File: config.mk
export PLATFORM = ihp-sg13g2
export DESIGN_NAME = cam_dvp_capture
export DESIGN_NICKNAME = d
export VERILOG_FILES = /design/src/rtl/cam_dvp_capture.sv
export SDC_FILE = /design/constraint.sdc
export NUM_CORES = 1
export LEC_CHECK = 0
export BUFFER_PORTS_ARGS = -buffer_cell sg13g2_buf_2
export CAP_MARGIN = 30
export CORE_MARGIN = 17
export CORE_UTILIZATION = 40
export CTS_CLUSTER_SIZE = 5
export DETAILED_ROUTE_END_ITERATION = 8
export HOLD_SLACK_MARGIN = 0.06
export PLACE_DENSITY = 0.62
export SLEW_MARGIN = 10
export SYNTH_ARGS = -nofsm -noshare
export SYNTH_HDL_FRONTEND = slang
export SYNTH_SLANG_ARGS = --single-unit
File: constraint.sdc
create_clock -name PCLK_I -period 1.3 [get_ports PCLK_I]
set_input_delay 0.195 -clock PCLK_I [delete_from_list [all_inputs] [get_ports PCLK_I]]
set_output_delay 0.195 -clock PCLK_I [all_outputs]
set_load 0.05 [all_outputs]
File: src/rtl/cam_dvp_capture.sv
// OV7725 DVP capture front end: frame-aligns to VSYNC, packs byte pairs into
// RGB565 pixels with sof/eol markers, and tracks line/frame geometry errors.
module cam_dvp_capture #(
    parameter int H_ACTIVE = 320,
    parameter int V_ACTIVE = 240,
    parameter int CNT_W    = 10
) (
    input  logic             PCLK_I,
    input  logic             RESETN_I,
    input  logic             enable_i,
    input  logic             V_SYNC_I,
    input  logic             H_REF_I,
    input  logic [7:0]       DATA_I,
    input  logic             buf_full_i,
    output logic [15:0]      pix_data_o,
    output logic             pix_valid_o,
    output logic             sof_o,
    output logic             eol_o,
    output logic [CNT_W-1:0] line_cnt_o,
    output logic [7:0]       frame_cnt_o,
    output logic             line_err_o,
    output logic             frame_err_o,
    output logic             ovf_err_o
);
    localparam int BC_W = CNT_W + 2;
    localparam logic [BC_W-1:0]  LINE_BYTES = BC_W'(2 * H_ACTIVE);
    localparam logic [CNT_W-1:0] H_LAST     = CNT_W'(H_ACTIVE - 1);
    localparam logic [CNT_W-1:0] V_LINES    = CNT_W'(V_ACTIVE);

    typedef enum logic [1:0] {IDLE, WAIT_VS, WAIT_FS, ACTIVE} state_e;
    state_e state_q, state_d;

    logic [7:0] d_q;
    logic       href_q, href_p_q, vs_q, vs_p_q, en_q;
    logic       vs_rise, vs_fall, href_fall, en_rise;

    always_ff @(posedge PCLK_I or negedge RESETN_I) begin
        if (!RESETN_I) begin
            d_q      <= '0;
            href_q   <= 1'b0;
            href_p_q <= 1'b0;
            vs_q     <= 1'b0;
            vs_p_q   <= 1'b0;
            en_q     <= 1'b0;
        end else begin
            d_q      <= DATA_I;
            href_q   <= H_REF_I;
            href_p_q <= href_q;
            vs_q     <= V_SYNC_I;
            vs_p_q   <= vs_q;
            en_q     <= enable_i;
        end
    end

    assign vs_rise   = vs_q & ~vs_p_q;
    assign vs_fall   = ~vs_q & vs_p_q;
    assign href_fall = ~href_q & href_p_q;
    assign en_rise   = enable_i & ~en_q;

    always_ff @(posedge PCLK_I or negedge RESETN_I) begin
        if (!RESETN_I) state_q <= IDLE;
        else           state_q <= state_d;
    end

    // A frame is only entered through a complete VSYNC pulse seen while enabled.
    always_comb begin
        state_d = state_q;
        if (!enable_i) begin
            state_d = IDLE;
        end else begin
            case (state_q)
                IDLE:    state_d = WAIT_VS;
                WAIT_VS: if (vs_rise) state_d = WAIT_FS;
                WAIT_FS: if (vs_fall) state_d = ACTIVE;
                ACTIVE:  if (vs_rise) state_d = WAIT_FS;
                default: state_d = IDLE;
            endcase
        end
    end

    logic capturing, frame_start, frame_end;
    always_comb begin
        capturing   = (state_q == ACTIVE);
        frame_start = (state_q == WAIT_FS) && (state_d == ACTIVE);
        frame_end   = (state_q == ACTIVE) && (state_d == WAIT_FS);
    end

    logic             byte_vld, line_end;
    logic             phase_q;
    logic [7:0]       hi_q;
    logic [BC_W-1:0]  byte_cnt_q;
    logic [CNT_W-1:0] pix_idx_q;
    logic             pend_q, pend_eol_q;
    logic [15:0]      pend_data_q;

    assign byte_vld = capturing & href_q;
    assign line_end = capturing & href_fall;

    always_ff @(posedge PCLK_I or negedge RESETN_I) begin
        if (!RESETN_I) begin
            phase_q     <= 1'b0;
            hi_q        <= '0;
            byte_cnt_q  <= '0;
            pix_idx_q   <= '0;
            pend_q      <= 1'b0;
            pend_eol_q  <= 1'b0;
            pend_data_q <= '0;
        end else begin
            pend_q <= 1'b0;
            if (!capturing || href_fall) begin
                phase_q    <= 1'b0;
                byte_cnt_q <= '0;
                pix_idx_q  <= '0;
            end else if (byte_vld) begin
                phase_q <= ~phase_q;
                if (byte_cnt_q != '1) byte_cnt_q <= byte_cnt_q + 1'b1;
                if (!phase_q) begin
                    hi_q <= d_q;
                end else begin
                    // Index saturates so overlong lines can never wrap back into range.
                    if (pix_idx_q != '1) pix_idx_q <= pix_idx_q + 1'b1;
                    pend_q      <= (pix_idx_q <= H_LAST);
                    pend_eol_q  <= (pix_idx_q == H_LAST);
                    pend_data_q <= {hi_q, d_q};
                end
            end
        end
    end

    logic        emit, drop, first_pix_q;
    logic [15:0] pix_data_q;
    logic        pix_valid_q, sof_q, eol_q;

    assign emit = pend_q & (state_d == ACTIVE) & ~buf_full_i;
    assign drop = pend_q & (state_d == ACTIVE) & buf_full_i;

    // first_pix only clears on a real emission, so a dropped sof pixel hands sof on.
    always_ff @(posedge PCLK_I or negedge RESETN_I) begin
        if (!RESETN_I) begin
            first_pix_q <= 1'b0;
            pix_data_q  <= '0;
            pix_valid_q <= 1'b0;
            sof_q       <= 1'b0;
            eol_q       <= 1'b0;
        end else begin
            pix_valid_q <= emit;
            sof_q       <= emit & first_pix_q;
            eol_q       <= emit & pend_eol_q;
            if (emit) pix_data_q <= pend_data_q;
            if (frame_start)   first_pix_q <= 1'b1;
            else if (emit)     first_pix_q <= 1'b0;
        end
    end

    logic [CNT_W-1:0] line_cnt_q;
    logic [7:0]       frame_cnt_q;
    logic             line_err_q, frame_err_q, ovf_err_q;

    always_ff @(posedge PCLK_I or negedge RESETN_I) begin
        if (!RESETN_I) begin
            line_cnt_q  <= '0;
            frame_cnt_q <= '0;
            line_err_q  <= 1'b0;
            frame_err_q <= 1'b0;
            ovf_err_q   <= 1'b0;
        end else begin
            if (frame_start)                        line_cnt_q <= '0;
            else if (line_end && line_cnt_q != '1)  line_cnt_q <= line_cnt_q + 1'b1;
            if (frame_end && line_cnt_q == V_LINES) frame_cnt_q <= frame_cnt_q + 1'b1;
            if (en_rise) begin
                line_err_q  <= 1'b0;
                frame_err_q <= 1'b0;
                ovf_err_q   <= 1'b0;
            end else begin
                if (line_end && byte_cnt_q != LINE_BYTES) line_err_q  <= 1'b1;
                if (frame_end && line_cnt_q != V_LINES)   frame_err_q <= 1'b1;
                if (drop)                                 ovf_err_q   <= 1'b1;
            end
        end
    end

    assign pix_data_o  = pix_data_q;
    assign pix_valid_o = pix_valid_q;
    assign sof_o       = sof_q;
    assign eol_o       = eol_q;
    assign line_cnt_o  = line_cnt_q;
    assign frame_cnt_o = frame_cnt_q;
    assign line_err_o  = line_err_q;
    assign frame_err_o = frame_err_q;
    assign ovf_err_o   = ovf_err_q;

endmodule
==> results.cfg <==
[setup_path]
slowest_delay_ps = 360
crit_start = enable_i
reg2reg_from = line_cnt_o[2]
critical_path.endpoint = pix_data_o[13]
r2r_slack_ps = 120
worstPathRequired_ps = 1480
cp-end-kind = flip-flop
worstPathCellList = dlygate4sd3_1 > buf_2 > and2_1 > nand2_1 > nor3_1 > buf_4 > buf_4 > mux2_1
startpoint_type = input pin
crit_fanout = 8
path_class = in2reg
path_common_cell = buf_4
critical_path_depth = 8
cpMaxStageDelayCell = dlygate4sd3_1
cp.arrival_ps = 1370
worstRegToRegCells = 4
critPathBufInv = 4
cp_top_family = buffers and inverters
r2r-end = line_cnt_o[6]

[yosys]
synthCells = 391
synth.distinct_cells = 29
synth_area_leaders = dfrbpq_1 (62%), mux2_1 (11%), nand2_1 (2.5%)
synth_ff_type = dfrbpq_1
synth_area_leader_cell = dfrbpq_1
yosys.cell_count.top_type = dfrbpq_1
yosys_register_bits = 105
postSynthAreaPerCell_um2 = 21.1
synth_top_area_share_pct = 62.4
yosysSeqAreaShare_pct = 62.4
syn-num-nets = 405
yosys_warnings = 1
netlist_area_mm2 = 0.00824
synthTopCellsByCount = dfrbpq_1 (105), mux2_1 (48), nand2_1 (28), nor2_1 (24), a21oi_1 (21)

[global_routing]
grt_pass1_wl_um = 21300
grt_max_degree = 17
first_global_vias = 3290
gr-usage-all-layers_pct = 5.89
antenna_found_initial = 0
gr-total-overflow = 0

[sta]
fin_setup_tns_ps = 0
drv_slew = 0
worstMarginPinSlew_ps = 290
timing.fmax_ghz = 0.840
setup_ws_ps = 110
relSlewSlack_pct = 88.4
finClkSkew_ps = 6.73
drv_fanout = 1
period_share_pct = 91.5
hold_ws_ps = 160
setup_viol = 0
min_period_ps = 1190
timing.final.hold_violations = 0
rsz0062_at_grt = no

[floorplanning]
die_x_um = 178
core_mm2 = 0.0200
die_h_um = 178
die_area_mm2 = 0.0315
ios = 54
num_rows = 37
n_tap_cell = 0
floorplan.initialDensity_pct = 41.2

[route]
totalWireLength_um = 13200
topRoutingLayerUsed = Metal4
wl_metal4_um = 128
num_vias = 3169
wl_metal2_um = 7460
drtIter0Drc = 108
first_pass_iters = 4
via_per_inst = 6.12
drcViolationCount = 0
drt.antenna.violating_nets = 0
route.metal3.wl_um = 5660
avgRoutedWirePerCell_um = 25.6

[placement]
dp_hpwl_um = 9750
pre_cts_ws_ps = 64.1
gp_congestion = 0.447
io_buffers = 53

[layout]
fin_nets = 527
num-fill-cells = 1098
drive_above_1_share_pct = 17.2
diodes = 0
syn2layout_area_growth_pct = 21.8

[outcome]
violations = max-fanout violations
outcome = finished with violations

[clock_network]
htreeDepth = 4
cts_tree = built
cts_buffers = 17
cts_buffer_depth = 2
cts.reportedPaths.clkPinSlew_ps = 30
cts_sinks = 105
cts-root-buf = buf_8
clk_latency_ps = 300

[pwr]
power_leakage_nw = 690
peakVddDrop_mv = 10.5
power_density_mw_per_mm2 = 795

[run]
drv_cap = 0

[min_path]
hp-class = in2async
## stage by stage
| step | util (%) | cell area (um^2) | power, mW | instances |
|---|---|---|---|---|
| 3_3_place_gp | 45.1 | 9020 | 5.21 | 480 |
| 6_report | 50.2 | 10000 | 7.98 | 518 |
| 4_1_cts | 49.9 | 9990 | 8.04 | 515 |
| 5_1_grt | 50.2 | 10000 | 8.18 | 518 |
| 2_1_floorplan | - | 8240 | 5.02 | 391 |
| 3_5_place_dp | 45.1 | 9020 | 5.23 | 480 |
## state kept, by name, indices dropped and copies added, names as in the netlist, 2 cells and up
signal	flops
pend_data_q	16
pix_data_o	16
byte_cnt_q	12
line_cnt_o	10
pix_idx_q	10
d_q	8
frame_cnt_o	8
hi_q	8
state_q	2
## placed cells by master, fill, tap and decap left out, types with 16 or more instances in the layout
cell and n:
dfrbpq_1 105, buf_2 58, mux2_1 48, buf_1 38, nand2_1 28, nor2_1 24
inv_1 23, a21oi_1 21, nor3_1 20, o21ai_1 17, buf_16 16
## report_power, final
group	switching, mW	internal, mW
Clock	0.914	1.86
Sequential	0.131	4.59
Combinational	0.306	0.183
## timing repair
| action | CTS | global route |
|---|---|---|
| setup buffers | 0 | 3 |
| gates resized for setup | 0 | 1 |
| endpoints found under the setup margin | 0 | 10 |
| endpoints found under the hold margin | 11 | 0 |
| hold buffers | 11 | 0 |
## how the worst min path moves through the flow
stage / start / to / slack, ps / depth (start not counted)
after floorplan: href_q / href_p_q / 200 / 0
after global placement: frame_cnt_o[7] / frame_cnt_o[7] / 270 / 1
after detailed placement: first_pix_q / sof_o / 260 / 1
after CTS: buf_full_i / ovf_err_o / 150 / 4
after global routing: RESETN_I / pix_idx_q[8] / 140 / 1
final: RESETN_I / pix_idx_q[8] / 160 / 1
## layout make-up
class                           instances  area [um^2]  area share [%]
Timing Repair Buffer                  114         1100            11.0
Clock buffer                           17          749            7.46
Sequential cell                       105         5140            51.2
Inverter                               16         87.1           0.868
Clock inverter                          7         38.1           0.380
Multi-Input combinational cell        259         2920            29.1
## routing by layer
metal,track usage [%],up-vias
Metal1,-,1719
Metal4,0,0
Metal3,8.85,25
Metal5,0,-
Metal2,15.5,1425
## logic make-up (layout without fill, tap and decap cells)
| family | after synthesis | in the layout | synth area share, % |
|---|---|---|---|
| muxes | 48 | 48 | 10.6 |
| and+or+nand+nor | 162 | 162 | 18.8 |
| buffers and inverters | 27 | 154 | 2.20 |
| DFF | 105 | 105 | 62.4 |
| AOI/OAI and AO/OA | 41 | 41 | 4.64 |
| xor gates and xnor gates | 8 | 8 | 1.41 |
Note: power is estimated with default switching activity, not from simulation.
